**src/rtl/arm_decode_pipe_if.sv**
```systemverilog
// Bundle of fetch-side and execute-side signals for arm_decode_pipe.
// No logic here; carries the valid/ready pairs plus the decoded bundle.
// Backpressure travels on in_ready (to fetch) and out_ready (from execute).
interface arm_decode_pipe_if #(
    parameter int PTR_W = 2
);
    // fetch side
    logic             flush;
    logic [3:0]       flags;
    logic             in_valid;
    logic             in_ready;
    logic [31:0]      in_inst;
    logic [31:0]      in_pc;
    // execute side
    logic             out_valid;
    logic             out_ready;
    logic [31:0]      out_pc;
    logic             cond_pass;
    logic             illegal;
    logic [3:0]       write_rd;
    logic [3:0]       read_rn;
    logic [3:0]       read_rm;
    logic [3:0]       read_rs;
    logic             rd_we;
    logic             cpsr_we;
    logic [3:0]       alu_sel;
    logic             shiftee_sel;
    logic [7:0]       immed_8;
    logic [1:0]       shifter_sel;
    logic [3:0]       rotate_imm;
    logic [4:0]       shift_imm;
    logic [3:0]       barrel_sel;
    logic [PTR_W:0]   count;

    // decoder view
    modport slave (
        input  flush, flags, in_valid, in_inst, in_pc, out_ready,
        output in_ready, out_valid, out_pc, cond_pass, illegal,
               write_rd, read_rn, read_rm, read_rs, rd_we, cpsr_we,
               alu_sel, shiftee_sel, immed_8, shifter_sel, rotate_imm,
               shift_imm, barrel_sel, count
    );

    // fetch/execute view
    modport master (
        output flush, flags, in_valid, in_inst, in_pc, out_ready,
        input  in_ready, out_valid, out_pc, cond_pass, illegal,
               write_rd, read_rn, read_rm, read_rs, rd_we, cpsr_we,
               alu_sel, shiftee_sel, immed_8, shifter_sel, rotate_imm,
               shift_imm, barrel_sel, count
    );
endinterface

```
**src/rtl/arm_decode_pipe.sv**
```systemverilog
// Buffered ARM data-processing decoder: FIFO of fetched words feeding a registered decode stage.
// Latency: word pushed at edge k is loaded into the output register at edge k+1 (2 edges push->consume).
// Backpressure: in_ready low when FIFO full or flushing; output bundle holds while out_valid & !out_ready.
module arm_decode_pipe #(
    parameter int DEPTH = 4,
    parameter int PTR_W = 2
) (
    input  logic               clk,
    input  logic               reset,
    arm_decode_pipe_if.slave   bus
);

    typedef struct packed {
        logic [31:0] pc;
        logic        cond_pass;
        logic        illegal;
        logic [3:0]  write_rd;
        logic [3:0]  read_rn;
        logic [3:0]  read_rm;
        logic [3:0]  read_rs;
        logic        rd_we;
        logic        cpsr_we;
        logic [3:0]  alu_sel;
        logic        shiftee_sel;
        logic [7:0]  immed_8;
        logic [1:0]  shifter_sel;
        logic [3:0]  rotate_imm;
        logic [4:0]  shift_imm;
        logic [3:0]  barrel_sel;
    } bundle_t;

    localparam logic [PTR_W:0] L_DEPTH = (PTR_W+1)'(DEPTH);

    // FIFO storage and bookkeeping
    logic [31:0]    r_mem_inst [DEPTH];
    logic [31:0]    r_mem_pc   [DEPTH];
    logic [PTR_W-1:0] r_wr_ptr;
    logic [PTR_W-1:0] r_rd_ptr;
    logic [PTR_W:0]   r_count;

    // output stage
    logic           r_out_valid;
    bundle_t        r_bundle;

    logic           w_in_ready;
    logic           w_push;
    logic           w_load;
    logic [31:0]    w_inst;
    bundle_t        w_dec;

    // Evaluate an ARM condition code against {N,Z,C,V}.
    function automatic logic cond_eval(input logic [3:0] cc, input logic [3:0] f);
        logic n, z, c, v, r;
        n = f[3];
        z = f[2];
        c = f[1];
        v = f[0];
        case (cc)
            4'h0:    r = z;
            4'h1:    r = !z;
            4'h2:    r = c;
            4'h3:    r = !c;
            4'h4:    r = n;
            4'h5:    r = !n;
            4'h6:    r = v;
            4'h7:    r = !v;
            4'h8:    r = c & !z;
            4'h9:    r = !c | z;
            4'hA:    r = (n == v);
            4'hB:    r = (n != v);
            4'hC:    r = !z & (n == v);
            4'hD:    r = z | (n != v);
            4'hE:    r = 1'b1;
            default: r = 1'b0;
        endcase
        return r;
    endfunction

    // in_ready looks only at registered occupancy, so a full FIFO refuses even on a pop cycle.
    assign w_in_ready = (r_count < L_DEPTH) & !bus.flush;
    assign w_push     = bus.in_valid & w_in_ready & !reset;
    // Output register refills from the head whenever it is empty or being consumed.
    assign w_load     = (r_count != '0) & (!r_out_valid | bus.out_ready);
    assign w_inst     = r_mem_inst[r_rd_ptr];

    // Decode the FIFO head; flags are live here and get frozen when the load edge captures them.
    always_comb begin
        w_dec             = '0;
        w_dec.pc          = r_mem_pc[r_rd_ptr];
        w_dec.cond_pass   = cond_eval(w_inst[31:28], bus.flags);
        w_dec.illegal     = (w_inst[27:26] != 2'b00) | (!w_inst[25] & w_inst[7] & w_inst[4]);
        w_dec.write_rd    = w_inst[15:12];
        w_dec.read_rn     = w_inst[19:16];
        w_dec.read_rm     = w_inst[3:0];
        w_dec.read_rs     = w_inst[11:8];
        w_dec.alu_sel     = w_inst[24:21];
        w_dec.shiftee_sel = w_inst[25];
        w_dec.immed_8     = w_inst[7:0];
        w_dec.rotate_imm  = w_inst[11:8];
        w_dec.shift_imm   = w_inst[11:7];
        if (w_inst[25]) begin
            w_dec.shifter_sel = 2'b00;
            w_dec.barrel_sel  = 4'b0011;
        end else if (w_inst[4]) begin
            w_dec.shifter_sel = 2'b10;
            w_dec.barrel_sel  = {2'b01, w_inst[6:5]};
        end else begin
            w_dec.shifter_sel = 2'b01;
            w_dec.barrel_sel  = {2'b00, w_inst[6:5]};
        end
        // compare/test ops (alu_sel 10xx) only update flags, never Rd
        w_dec.rd_we   = w_dec.cond_pass & !w_dec.illegal & (w_inst[24:23] != 2'b10);
        w_dec.cpsr_we = w_dec.cond_pass & !w_dec.illegal & w_inst[20];
    end

    // FIFO payload write; storage itself needs no reset since pointers gate visibility.
    always_ff @(posedge clk) begin
        if (w_push) begin
            r_mem_inst[r_wr_ptr] <= bus.in_inst;
            r_mem_pc[r_wr_ptr]   <= bus.in_pc;
        end
    end

    // FIFO pointers and occupancy; flush wins over any push/pop on the same edge.
    always_ff @(posedge clk) begin
        if (reset || bus.flush) begin
            r_wr_ptr <= '0;
            r_rd_ptr <= '0;
            r_count  <= '0;
        end else begin
            if (w_push) begin
                r_wr_ptr <= r_wr_ptr + 1'b1;
            end
            if (w_load) begin
                r_rd_ptr <= r_rd_ptr + 1'b1;
            end
            r_count <= r_count + {{PTR_W{1'b0}}, w_push} - {{PTR_W{1'b0}}, w_load};
        end
    end

    // Output register: load from head, drop valid when consumed with nothing behind it.
    always_ff @(posedge clk) begin
        if (reset) begin
            r_out_valid <= 1'b0;
            r_bundle    <= '0;
        end else if (bus.flush) begin
            r_out_valid <= 1'b0;
        end else if (w_load) begin
            r_out_valid <= 1'b1;
            r_bundle    <= w_dec;
        end else if (bus.out_ready) begin
            r_out_valid <= 1'b0;
        end
    end

    assign bus.in_ready    = w_in_ready;
    assign bus.count       = r_count;
    assign bus.out_valid   = r_out_valid;
    assign bus.out_pc      = r_bundle.pc;
    assign bus.cond_pass   = r_bundle.cond_pass;
    assign bus.illegal     = r_bundle.illegal;
    assign bus.write_rd    = r_bundle.write_rd;
    assign bus.read_rn     = r_bundle.read_rn;
    assign bus.read_rm     = r_bundle.read_rm;
    assign bus.read_rs     = r_bundle.read_rs;
    assign bus.rd_we       = r_bundle.rd_we;
    assign bus.cpsr_we     = r_bundle.cpsr_we;
    assign bus.alu_sel     = r_bundle.alu_sel;
    assign bus.shiftee_sel = r_bundle.shiftee_sel;
    assign bus.immed_8     = r_bundle.immed_8;
    assign bus.shifter_sel = r_bundle.shifter_sel;
    assign bus.rotate_imm  = r_bundle.rotate_imm;
    assign bus.shift_imm   = r_bundle.shift_imm;
    assign bus.barrel_sel  = r_bundle.barrel_sel;

endmodule

```
**src/flat_wrapper.sv**
```systemverilog
// flat-port wrapper written by rule: the top's interface ports become plain ports
module arm_decode_pipe_flat 
#(
    parameter int DEPTH = 4,
    parameter int PTR_W = 2
)
  (clk, reset, bus_flush, bus_flags, bus_in_valid, bus_in_inst, bus_in_pc, bus_out_ready, bus_in_ready, bus_out_valid, bus_out_pc, bus_cond_pass, bus_illegal, bus_write_rd, bus_read_rn, bus_read_rm, bus_read_rs, bus_rd_we, bus_cpsr_we, bus_alu_sel, bus_shiftee_sel, bus_immed_8, bus_shifter_sel, bus_rotate_imm, bus_shift_imm, bus_barrel_sel, bus_count);
  arm_decode_pipe_if #(.PTR_W(PTR_W)) bus_i ();
  input  logic clk;
  input  logic reset;
  input wire logic [$bits(bus_i.flush)-1:0] bus_flush;
  input wire logic [$bits(bus_i.flags)-1:0] bus_flags;
  input wire logic [$bits(bus_i.in_valid)-1:0] bus_in_valid;
  input wire logic [$bits(bus_i.in_inst)-1:0] bus_in_inst;
  input wire logic [$bits(bus_i.in_pc)-1:0] bus_in_pc;
  input wire logic [$bits(bus_i.out_ready)-1:0] bus_out_ready;
  output wire logic [$bits(bus_i.in_ready)-1:0] bus_in_ready;
  output wire logic [$bits(bus_i.out_valid)-1:0] bus_out_valid;
  output wire logic [$bits(bus_i.out_pc)-1:0] bus_out_pc;
  output wire logic [$bits(bus_i.cond_pass)-1:0] bus_cond_pass;
  output wire logic [$bits(bus_i.illegal)-1:0] bus_illegal;
  output wire logic [$bits(bus_i.write_rd)-1:0] bus_write_rd;
  output wire logic [$bits(bus_i.read_rn)-1:0] bus_read_rn;
  output wire logic [$bits(bus_i.read_rm)-1:0] bus_read_rm;
  output wire logic [$bits(bus_i.read_rs)-1:0] bus_read_rs;
  output wire logic [$bits(bus_i.rd_we)-1:0] bus_rd_we;
  output wire logic [$bits(bus_i.cpsr_we)-1:0] bus_cpsr_we;
  output wire logic [$bits(bus_i.alu_sel)-1:0] bus_alu_sel;
  output wire logic [$bits(bus_i.shiftee_sel)-1:0] bus_shiftee_sel;
  output wire logic [$bits(bus_i.immed_8)-1:0] bus_immed_8;
  output wire logic [$bits(bus_i.shifter_sel)-1:0] bus_shifter_sel;
  output wire logic [$bits(bus_i.rotate_imm)-1:0] bus_rotate_imm;
  output wire logic [$bits(bus_i.shift_imm)-1:0] bus_shift_imm;
  output wire logic [$bits(bus_i.barrel_sel)-1:0] bus_barrel_sel;
  output wire logic [$bits(bus_i.count)-1:0] bus_count;
  assign bus_i.flush = bus_flush;
  assign bus_i.flags = bus_flags;
  assign bus_i.in_valid = bus_in_valid;
  assign bus_i.in_inst = bus_in_inst;
  assign bus_i.in_pc = bus_in_pc;
  assign bus_i.out_ready = bus_out_ready;
  assign bus_in_ready = bus_i.in_ready;
  assign bus_out_valid = bus_i.out_valid;
  assign bus_out_pc = bus_i.out_pc;
  assign bus_cond_pass = bus_i.cond_pass;
  assign bus_illegal = bus_i.illegal;
  assign bus_write_rd = bus_i.write_rd;
  assign bus_read_rn = bus_i.read_rn;
  assign bus_read_rm = bus_i.read_rm;
  assign bus_read_rs = bus_i.read_rs;
  assign bus_rd_we = bus_i.rd_we;
  assign bus_cpsr_we = bus_i.cpsr_we;
  assign bus_alu_sel = bus_i.alu_sel;
  assign bus_shiftee_sel = bus_i.shiftee_sel;
  assign bus_immed_8 = bus_i.immed_8;
  assign bus_shifter_sel = bus_i.shifter_sel;
  assign bus_rotate_imm = bus_i.rotate_imm;
  assign bus_shift_imm = bus_i.shift_imm;
  assign bus_barrel_sel = bus_i.barrel_sel;
  assign bus_count = bus_i.count;
  arm_decode_pipe #(.DEPTH(DEPTH), .PTR_W(PTR_W)) u_core (.clk(clk), .reset(reset), .bus(bus_i));
endmodule
```
**config.mk**
```make
export PLATFORM = ihp-sg13g2
export DESIGN_NAME = arm_decode_pipe_flat
export DESIGN_NICKNAME = d
export VERILOG_FILES = /design/src/rtl/arm_decode_pipe_if.sv /design/src/rtl/arm_decode_pipe.sv /design/src/flat_wrapper.sv
export SDC_FILE = /design/constraint.sdc
export NUM_CORES = 1
export LEC_CHECK = 0
export BUFFER_PORTS_ARGS = -buffer_cell sg13g2_buf_2
export CAP_MARGIN = 20
export CELL_PAD_IN_SITES_DETAIL_PLACEMENT = 1
export CELL_PAD_IN_SITES_GLOBAL_PLACEMENT = 1
export CORE_MARGIN = 22
export CORE_UTILIZATION = 52
export CTS_CLUSTER_SIZE = 8
export DETAILED_ROUTE_END_ITERATION = 7
export PLACE_DENSITY_LB_ADDON = 0.1
export SYNTH_ARGS = -nofsm -noshare
export SYNTH_HDL_FRONTEND = slang
export SYNTH_SLANG_ARGS = --single-unit
```
**constraint.sdc**
```tcl
create_clock -name clk -period 2 [get_ports clk]
set_clock_uncertainty 0.15 [all_clocks]
set_input_delay 0.3 -clock clk [delete_from_list [all_inputs] [get_ports clk]]
set_output_delay 0.3 -clock clk [all_outputs]
set_load 0.1 [all_outputs]
```
### Word-level counts from Yosys, hierarchy flattened

Memory sizes are Yosys's and may differ from the RTL's. A register that Yosys moved wholly into a read port is not among the register bits.
Index checks and enable logic that the tools add are counted.

| storage, ports and cells | value |
|---|---|
| register bits after elaboration | 52 |
| bits in writable memories | 256 |
| input bits | 73 |
| output and inout port bits | 85 |
| word-level logic and storage cells | 85 |
| memories | 2 |

| cells by class | value |
|---|---|
| add/subtract/negate cells | 4 |
| order comparisons | 1 |
| equality and inequality tests | 17 |
| muxes and demuxes | 11 |
| bitwise gates (word level) | 16 |
| reduce and logical (&&, ||, !) cells | 16 |

Memories:

| name | depth | width | read ports | clocked after Yosys merged registers in | wr ports | RTL line | source |
|---|---|---|---|---|---|---|---|
| u_core.r_mem_inst | 4 | 32 | 1 | 1 | 1 | arm_decode_pipe.sv:35 | `logic [31:0] r_mem_inst [DEPTH];` |
| u_core.r_mem_pc | 4 | 32 | 1 | 1 | 1 | arm_decode_pipe.sv:36 | `logic [31:0] r_mem_pc [DEPTH];` |

Operator list:

| operator | number |
|---|---|
| $eq 4x4->1 const B | 7 |
| $eq 4x3->1 const B | 4 |
| $pmux 1 s15 | 1 |
| $and 1x1->1 | 11 |
| $logic_not 1->1 | 9 |
| $eq 4x2->1 const B | 2 |
| $mux 2 | 4 |
| $add 2x1->2 const B | 2 |
| $eq 4x1->1 const B | 1 |
| $logic_not 4->1 | 1 |
| $mux 1 | 4 |
| $mux 4 | 1 |
| $or 1x1->1 | 4 |
| $reduce_bool 2->1 | 2 |
| $add 3x1->3 | 1 |
| $lt 3x3->1 const B | 1 |
| $mux 3 | 1 |
| $reduce_bool 3->1 | 1 |
| $sub 3x1->3 | 1 |
| $ne 2x2->1 const B | 1 |
| $reduce_and 2->1 | 1 |
| $reduce_or 2->1 | 1 |
| $eq 1x1->1 | 1 |
| $logic_or 1x1->1 | 1 |
| other kinds (2) | 2 |

### Depth between registers and ports, before layout

Gate-level depths: netlist of run 1.

| logic depth | value |
|---|---|
| word-level depth | 7 |
| mapped depth | 8 |
| gate-level depth less buffers | 6 |

### Worst setup path after synthesis of run 1

No wires, ideal clock.

| path | value |
|---|---|
| path kind | flip-flop to output port |
| from | register u_core.r_count[2] (netlist: u_core.bus.count[2]) |
| to | output port bus_in_ready |
| arrival time | 1.179 ns |
| required time | 1.550 ns |
| setup slack | 0.371 ns |
| cell stages (with the launch flop) | 3 |
| buffers on the path | 1 |
| path through | dfrbpq_1 buf_4 nor2_1 |

| on the way | value |
|---|---|
| longest elaborated chain between the ends | 2 |

Ends and longest elaborated chain:

| item | RTL line | source |
|---|---|---|
| from (decl) | arm_decode_pipe.sv:39 | `logic [PTR_W:0] r_count;` |
| from (signal assigned) | arm_decode_pipe.sv:137 | `r_count <= r_count + {{PTR_W{1'b0}}, w_push} - {{PTR_W{1'b0}}, w_load};` |
| $lt 3x3->1 | arm_decode_pipe.sv:80 | `assign w_in_ready = (r_count < L_DEPTH) & !bus.flush;` |
| $and 1x1->1 | arm_decode_pipe.sv:80 |  |
| to (decl) | flat_wrapper.sv:17 | `output wire logic [$bits(bus_i.in_ready)-1:0] bus_in_ready;` |

No other way between the ends.

### Worst setup path after layout of run 1

| path | value |
|---|---|
| from | input port reset |
| to | memory u_core.r_mem_inst[3][13] |

| on the way | value |
|---|---|
| longest elaborated chain between the ends | 4 |

Ends and longest elaborated chain:

| item | RTL line | source |
|---|---|---|
| from (decl) | flat_wrapper.sv:10 | `input logic reset;` |
| $logic_not 1->1 | arm_decode_pipe.sv:81 | `assign w_push = bus.in_valid & w_in_ready & !reset;` |
| $and 1x1->1 | arm_decode_pipe.sv:81 |  |
| $mux 1 | arm_decode_pipe.sv:118 | `if (w_push) begin` |
| $mux 1 (not written as such) | arm_decode_pipe.sv:119 | `r_mem_inst[r_wr_ptr] <= bus.in_inst;` |
| to (decl) | arm_decode_pipe.sv:35 |  |

No other way between the ends.

==> results.yml, run 1 <==
status:
  status: "finished, final reports clean"
sta:
  slew_viol_final: 0
  fin_crit_ns: 1.80
  tightest_slew_ns: 0.336
  period_share_pct: 90.2
  tns_ns: 0
  setup_violations: 0
  max_freq_mhz: 554
  relSlewSlack_pct: 86.6
  whs_ns: 0.0382
  rsz0062_at_grt: "no"
  drv_fanout: 0
  hold_viol_final: 0
logic_synthesis:
  netlist_area_mm2: 0.0268
  synth_common_cells: "dfrbpq_1 (331), mux2_1 (256), nand2_1 (122), a21oi_1 (66), mux4_1 (64)"
  yosysMostFrequentCell: "dfrbpq_1"
  yosysWarnings: 1
  synth_top_area_cell: "dfrbpq_1"
  ys.flop_type: "dfrbpq_1"
  yosysSeqAreaShare_pct: 60.5
  syn_area_per_cell_um2: 26.6
  syn_inst: 1006
  synth.distinct_cells: 32
  synth_top_area_share_pct: 60.5
  synth_area_leaders: "dfrbpq_1 (60%), mux2_1 (17%), mux4_1 (9.1%)"
  synth-seq-cells: 331
power_and_ir_drop:
  switching_share_pct: 16.2
  p_leak_uw: 1.20
  powerDensity_mw_per_mm2: 526
  cell_internal_pwr_uw: 14400
  p_seq_share_pct: 58.8
  pwr-share-clk_pct: 33.9
  ir_drop_v: 0.00664
  p_comb_share_pct: 7.3
  p_sw_uw: 2780
clock_network:
  cts_max_path_buffers: 3
  htree_levels: 3
  root_buffer: "buf_8"
  cts_tree: "done"
  numCtsBuffers: 51
  clkTransAtPathRegs_ns: 0.03
  cts_resized: 0
  cts.sinks: 331
  holdBufCountCts: 1
  post-cts-setup-buffer-count: 0
  clk-insertion-delay-late_ns: 0.32
hold_path:
  hold_class: "in -> reg"
placed_design:
  portBuffers: 156
  dp_hpwl_um: 37300
  place_area_mm2: 0.0302
  gp_congestion: 0.511
critical_path:
  cp_slowest_cell: "dlygate4sd3_1"
  worst_path_most_repeated_cell: "buf_1"
  cp_top_family: "buffers and inverters"
  cp.arrival_ns: 1.85
  worst-path-buf-inv: 5
  worstSetupStartpointType: "primary input"
  path_class: "in -> reg"
  critPathCaptureType: "register"
  cpPeakStageDelay_ns: 0.37
  cp_max_fo: 8
  cp.required_ns: 2.04
  path_cells: "dlygate4sd3_1 > buf_2 > or2_1 > nand2b_2 > inv_2 > nand3_1 > buf_1 > buf_1 > mux2_1"
detailed_routing:
  drt-initial-drc-count: 305
  wl_um: 48300
  routedWlPerCell_um: 30.8
  drt_pass1_iterations: 4
  viasPerCell: 5.55
  drc: 0
  ant_nets: 0
  num_vias: 8721
global_route:
  grt_max_degree: 9
  first_global_vias: 9879
  track_usage_pct: 8.62
  grt_pass1_wl_um: 73700
  overflow: 0
  antenna_found_initial: 0
floorplanning:
  dieArea_mm2: 0.0735
  dieWidth_um: 271
  core_mm2: 0.0505
  rows: 59
  tapCellCount: 0
  start_util_pct: 53.0
  io_pins: 158
  die_height_um: 271
cells_and_area:
  stdcell_area_mm2: 0.0327
  drive_gt1_share_pct: 15.4
  areaGrowthSynthToFinish_pct: 21.8
  diodes: 0
  nNetsFinal: 1638
flow_run:
  cap_violations: 0
-- power by group through the flow --
stage	combinational (µW)	sequential [µW]	clock, µW
2_1_floorplan	868	10200	0
3_3_place_gp	1210	10200	0
4_1_cts	1250	10100	5880
5_1_grt	1360	10200	6100
6_report	1250	10100	5820
3_5_place_dp	1240	10200	0
-- cells in the final DEF, fill, tap and decap left out, drive strengths merged, types with 3 or more instances in the layout --
master | Yosys | final
inv | 6 | 6
mux2 | 256 | 256
nand3 | 3 | 3
dfrbpq | 331 | 331
nor3 | 12 | 12
xor2 | 7 | 7
nand2 | 122 | 122
nand2b | 3 | 3
a21oi | 66 | 66
xnor2 | 3 | 3
buf | 88 | 321
tiehi | 1 | 331
o21ai | 8 | 8
nor2b | 4 | 4
mux4 | 64 | 64
nor2 | 21 | 21
-- stage by stage --
stage	setup WS (ns)	util (%)	instances	total power (µW)
3_3_place_gp	0.242	59.8	1511	11400
5_1_grt	0.0566	64.6	1570	17600
2_1_floorplan	0.371	-	1336	11100
4_1_cts	0.197	64.6	1570	17200
6_report	0.196	64.6	1570	17200
3_5_place_dp	0.200	59.8	1511	11400
-- layout make-up --
class	count	area [µm²]
clock buffers	58	2430
fillers	2787	17900
inverters	6	34.5
multi-input cells	579	9280
flip-flops and latches	331	16200
tie cells	332	2410
repair buffers	264	2280
-- metal layers --
| metal | global-route usage, % | vias up | wire length, µm | share of wire [%] |
|---|---|---|---|---|
| Metal5 | 0 | - | 0 | 0 |
| Metal4 | 0 | 0 | 558 | 1.2 |
| Metal3 | 13.0 | 47 | 20300 | 42 |
| Metal2 | 22.5 | 3968 | 27500 | 57 |
| Metal1 | - | 4706 | - | - |
-- worst reg2reg max path, stage by stage, from the launching register on --
cell      delay, ns
dfrbpq_1       0.34
buf_1          0.22
buf_2          0.22
buf_2          0.26
mux4_1         0.30
nor3_1         0.10
nor3_1         0.07
-- path summary, 6_finish.rpt --
kind	slack, ns	to	startpoint	depth (start not counted)
worst min register to register	0.14	u_core.bus.cond_pass	u_core.bus.cond_pass	2
worst max-delay path	0.20	u_core.r_mem_inst[3][13]	reset	9
worst min-delay path	0.04	u_core.r_mem_inst[0][26]	bus_in_inst[26]	3
worst max register to register	0.22	u_core.bus.barrel_sel[0]	register	6
-- sequential cells by signal (all words and copies together) (netlist names), named ones only --
name / flops
u_core.bus.rd_we: 1
u_core.bus.write_rd: 4
u_core.bus.out_pc: 32
u_core.bus.shifter_sel: 2
u_core.bus.barrel_sel: 2
u_core.bus.illegal: 1
u_core.bus.cond_pass: 1
u_core.r_mem_inst: 128
u_core.bus.alu_sel: 4
u_core.bus.shift_imm: 5
u_core.bus.out_valid: 1
u_core.r_wr_ptr: 2
u_core.bus.read_rn: 4
u_core.bus.shiftee_sel: 1
u_core.bus.cpsr_we: 1
u_core.bus.immed_8: 7
u_core.r_rd_ptr: 2
u_core.r_mem_pc: 128
u_core.bus.count: 3
-- logic make-up (layout without fill, tap and decap cells) --
kind of cell              count (synthesis)  in the layout  share of synthesized area, %
AOI/OAI and AO/OA                        78             78                          2.70
xor gates and xnor gates                 10             10                         0.542
buffers and inverters                    94            328                          4.82
DFF                                     331            331                          60.5
muxes                                   320            320                          26.4
other                                     2            332                        0.0542
and+or+nand+nor                         171            171                          4.96
No activity file was read; power rests on OpenSTA's default activity.
==> inputs of run 2 (changes only) <==
Settings changed: PLACE_DENSITY set to 0.91, PLACE_DENSITY_LB_ADDON 0.1 to not set.
==> run 2 against run 1 <==
Utilization increased by 0.057 points; clock-buffer cell count stayed put; clock power about the same; non-clock buffer count is 2 lower; global-route usage rose by 0.68 points; sequential power about the same.
==> results.yml, run 2 (synthesized netlist as in run 1, its figures left out) <==
status:
  status: "finished, final reports clean"
detailed_routing:
  wl_um: 52100
  drt_pass1_iterations: 4
  wl_metal3_um: 21800
  num_vias: 9047
  wl_metal2_um: 29500
  viasPerCell: 5.77
  metal4WireLength_um: 807
  ant_nets: 0
  drc: 0
  drt-initial-drc-count: 347
  routedWlPerCell_um: 33.2
critical_path:
  path_class: "in -> reg"
  cp.required_ns: 2.04
  cp_max_fo: 8
  worstSetupStartpointType: "primary input"
  critPathCaptureType: "register"
  cp.arrival_ns: 1.94
  crit_path_start: "reset"
cells_and_area:
  diodes: 0
  drive_gt1_share_pct: 16.3
  nNetsFinal: 1636
  final_cell_mix: "dfrbpq_1 (331), tiehi (331), mux2_1 (256)"
  utilization_pct: 64.7
  areaGrowthSynthToFinish_pct: 22.0
  n_fill_cell: 2783
floorplanning:
  die_height_um: 271
  core_mm2: 0.0505
  dieWidth_um: 271
  dieArea_mm2: 0.0735
  tapCellCount: 0
  io_pins: 158
  start_util_pct: 53.0
  rows: 59
power_and_ir_drop:
  switching_share_pct: 16.5
  p_sw_uw: 2850
  p_seq_share_pct: 58.7
  cell_internal_pwr_uw: 14400
  p_leak_uw: 1.20
  pwr-share-clk_pct: 33.9
  ir_drop_v: 0.00496
  p_comb_share_pct: 7.4
  total_power_uw: 17200
  powerDensity_mw_per_mm2: 528
sta:
  layout_setup_ws_ns: 0.100
  fin_crit_ns: 1.90
  max_freq_mhz: 526
  hold_viol_final: 0
  rsz0062_at_grt: "no"
  period_share_pct: 95.0
  tightest_slew_ns: 0.435
  slew_viol_final: 0
  relSlewSlack_pct: 82.6
  setup_violations: 0
  tns_ns: 0
  drv_fanout: 0
placed_design:
  portBuffers: 156
  gp_congestion: 0.530
  dp_slack_ns: 0.179
  dp_hpwl_um: 38300
clock_network:
  numCtsBuffers: 51
  post-cts-setup-buffer-count: 0
  cts_max_path_buffers: 3
  cts.sinks: 331
  clkTransAtPathRegs_ns: 0.03
  root_buffer: "buf_8"
  clk-insertion-delay-late_ns: 0.32
  cts_tree: "done"
  htree_levels: 3
hold_path:
  hold_class: "in -> reg"
  min_from: "bus_in_inst[26]"
flow_run:
  cap_violations: 0
global_route:
  first_global_vias: 10000
  overflow: 0
  track_usage_pct: 9.30
  antenna_found_initial: 0
  grt_pass1_wl_um: 78900
  grt_max_degree: 9
==> run 2: cell types whose count changed in the layout (fill, tap and decap cells not counted) <==
cell / before / now
buf_1: 85 / 70
buf_4: 1 / 10
buf_2: 175 / 181
buf_8: 11 / 9
==> run 2: critical path, stage by stage <==
cell	delay (ns)
dlygate4sd3_1	0.38
buf_2	0.11
or2_1	0.16
nand2b_2	0.14
nor3_2	0.28
buf_4	0.21
buf_2	0.17
mux2_1	0.20
==> run 2: final timing paths <==
path	cells after the start	endpoint	slack (ns)
max	8	u_core.r_mem_inst[0][10]	0.10
min	3	u_core.r_mem_inst[0][26]	0.04
max reg2reg	7	u_core.bus.rd_we	0.22
min reg2reg	2	u_core.bus.out_pc[27]	0.15
==> run 2: power by group through the flow <==
stage	Sequential, µW	Clock, µW	Combinational (µW)
2_1_floorplan	10200	0	868
3_3_place_gp	10200	0	1200
3_5_place_dp	10200	0	1230
4_1_cts	10100	5880	1260
5_1_grt	10200	6110	1370
6_report	10100	5850	1270
==> run 2: layout make-up <==
cell class	count	area [µm²]	share of cell area [%]
clock buffers	58	2430	7.45
multi-input cells	579	9280	28.4
tie cells	332	2410	7.37
flip-flops and latches	331	16200	49.6
repair buffers	262	2310	7.07
inverters	6	34.5	0.105
==> run 2: per-stage QoR <==
stage / instances / area [µm²] / hold slack [ns]
final: 1568 / 32700 / 0.0375
after global routing: 1568 / 32700 / 0.00890
after CTS: 1568 / 32700 / 0.00586
after detailed placement: 1509 / 30200 / 0.141
after global placement: 1509 / 30200 / 0.124
after floorplan: 1336 / 29200 / 0.130
==> run 2: routing by layer <==
layer,up-vias,share of wire (%),GRT usage (%)
Metal5,-,0.052,0
Metal4,4,1.5,0.183
Metal3,114,42,14.1
Metal2,4231,57,24.0
Metal1,4698,-,-
==> run 2: repair_timing <==
action / CTS / global route
hold buffers: 1 / 0
hold endpoints to repair: 2 / 0
gates resized for setup: 0 / 0
==> inputs of run 3 (changes only) <==
Settings changed: MAX_ROUTING_LAYER set to Metal4.
==> run 3 against run 2 <==
Clock power about the same; flip-flop and latch count unchanged; sequential share of layout area unchanged; critical path depth unchanged; die area unchanged; non-clock buffer count unchanged; power about the same; register-to-register slack about the same; wire length up 0.11%; hold slack better by 0.0011 ns; critical path type unchanged; largest cell class unchanged.
==> results.yml, run 3 (synthesized netlist as in run 1, its figures left out) <==
global_route:
  grt_max_degree: 9
  first_global_vias: 10100
  track_usage_pct: 12.9
  overflow: 0
  antenna_found_initial: 0
  grt_pass1_wl_um: 79200
detailed_routing:
  wl_um: 52200
  drc: 0
  ant_nets: 0
  num_vias: 9033
  viasPerCell: 5.76
  routedWlPerCell_um: 33.3
  drt_pass1_iterations: 4
  drt-initial-drc-count: 337
floorplanning:
  dieWidth_um: 271
  start_util_pct: 53.0
  dieArea_mm2: 0.0735
  core_mm2: 0.0505
  rows: 59
  tapCellCount: 0
  io_pins: 158
  die_height_um: 271
clock_network:
  cts_max_path_buffers: 3
  root_buffer: "buf_8"
  numCtsBuffers: 51
  htree_levels: 3
  clk-insertion-delay-late_ns: 0.32
  cts_tree: "done"
  clkTransAtPathRegs_ns: 0.03
  cts_resized: 0
  holdBufCountCts: 1
  cts.sinks: 331
  post-cts-setup-buffer-count: 0
placed_design:
  placed_cells: 1509
  place_area_mm2: 0.0302
  gp_congestion: 0.659
  dp_hpwl_um: 38300
  portBuffers: 156
cells_and_area:
  n_fill_cell: 2783
  diodes: 0
  fin_cells: 1568
  nNetsFinal: 1636
  drive_gt1_share_pct: 16.3
  stdcell_area_mm2: 0.0327
  final_cell_mix: "dfrbpq_1 (331), tiehi (331), mux2_1 (256)"
  areaGrowthSynthToFinish_pct: 22.0
sta:
  tightest_slew_ns: 0.429
  setup_violations: 0
  slew_viol_final: 0
  tns_ns: 0
  hold_viol_final: 0
  period_share_pct: 95.1
  rsz0062_at_grt: "no"
  drv_fanout: 0
  fin_crit_ns: 1.90
  relSlewSlack_pct: 82.9
  max_freq_mhz: 526
  whs_ns: 0.0386
power_and_ir_drop:
  total_power_uw: 17200
  powerDensity_mw_per_mm2: 528
  ir_drop_v: 0.00495
  p_leak_uw: 1.20
critical_path:
  cp_max_fo: 8
  critPathCaptureType: "register"
  cp.arrival_ns: 1.95
  cp.required_ns: 2.05
  crit_path_start: "reset"
  path_class: "in -> reg"
  worstSetupStartpointType: "primary input"
status:
  status: "finished, final reports clean"
flow_run:
  cap_violations: 0
hold_path:
  hold_class: "in -> reg"
  min_from: "bus_in_inst[26]"
[run 3: metal layers]
layer	share of wire [%]	GRT usage (%)	wire length, µm	vias up
Metal2	56	23.9	29300	4216
Metal5	0	-	0	-
Metal4	1.9	0.183	993	0
Metal1	-	-	-	4697
Metal3	42	14.1	21900	120
[run 3: power breakdown]
part,total [µW],switching [µW],internal (µW)
sequential,10100,271,9860
clock,5850,1980,3870
combinational,1270,600,669
[run 3: critical path, stage by stage]
cell and delay (ns):
dlygate4sd3_1 0.37, buf_2 0.11, or2_1 0.16, nand2b_2 0.14, nor3_2 0.28, buf_4 0.21
buf_2 0.16, mux2_1 0.20
[run 3: path summary, 6_finish.rpt]
path / cells past startpoint / slack, ns / end
max: 8 / 0.1 / u_core.r_mem_inst[0][10]
min: 3 / 0.04 / u_core.r_mem_inst[0][26]
max reg2reg: 7 / 0.22 / u_core.bus.rd_we
min reg2reg: 2 / 0.15 / u_core.bus.out_pc[27]
[run 3: area by class of cell]
cell class | instances | area (µm²) | share of cell area (%)
Tie cell | 332 | 2410 | 7.37
Multi-Input combinational cell | 579 | 9280 | 28.4
Timing Repair Buffer | 262 | 2310 | 7.07
Clock buffer | 58 | 2430 | 7.45
Inverter | 6 | 34.5 | 0.105
Sequential cell | 331 | 16200 | 49.6
[run 3: per-stage QoR]
stage	utilization (%)	setup WS [ns]
floorplan	-	0.371
global placement	59.8	0.199
detailed placement	59.8	0.179
CTS	64.7	0.101
global route	64.7	0.00435
finish	64.7	0.0973
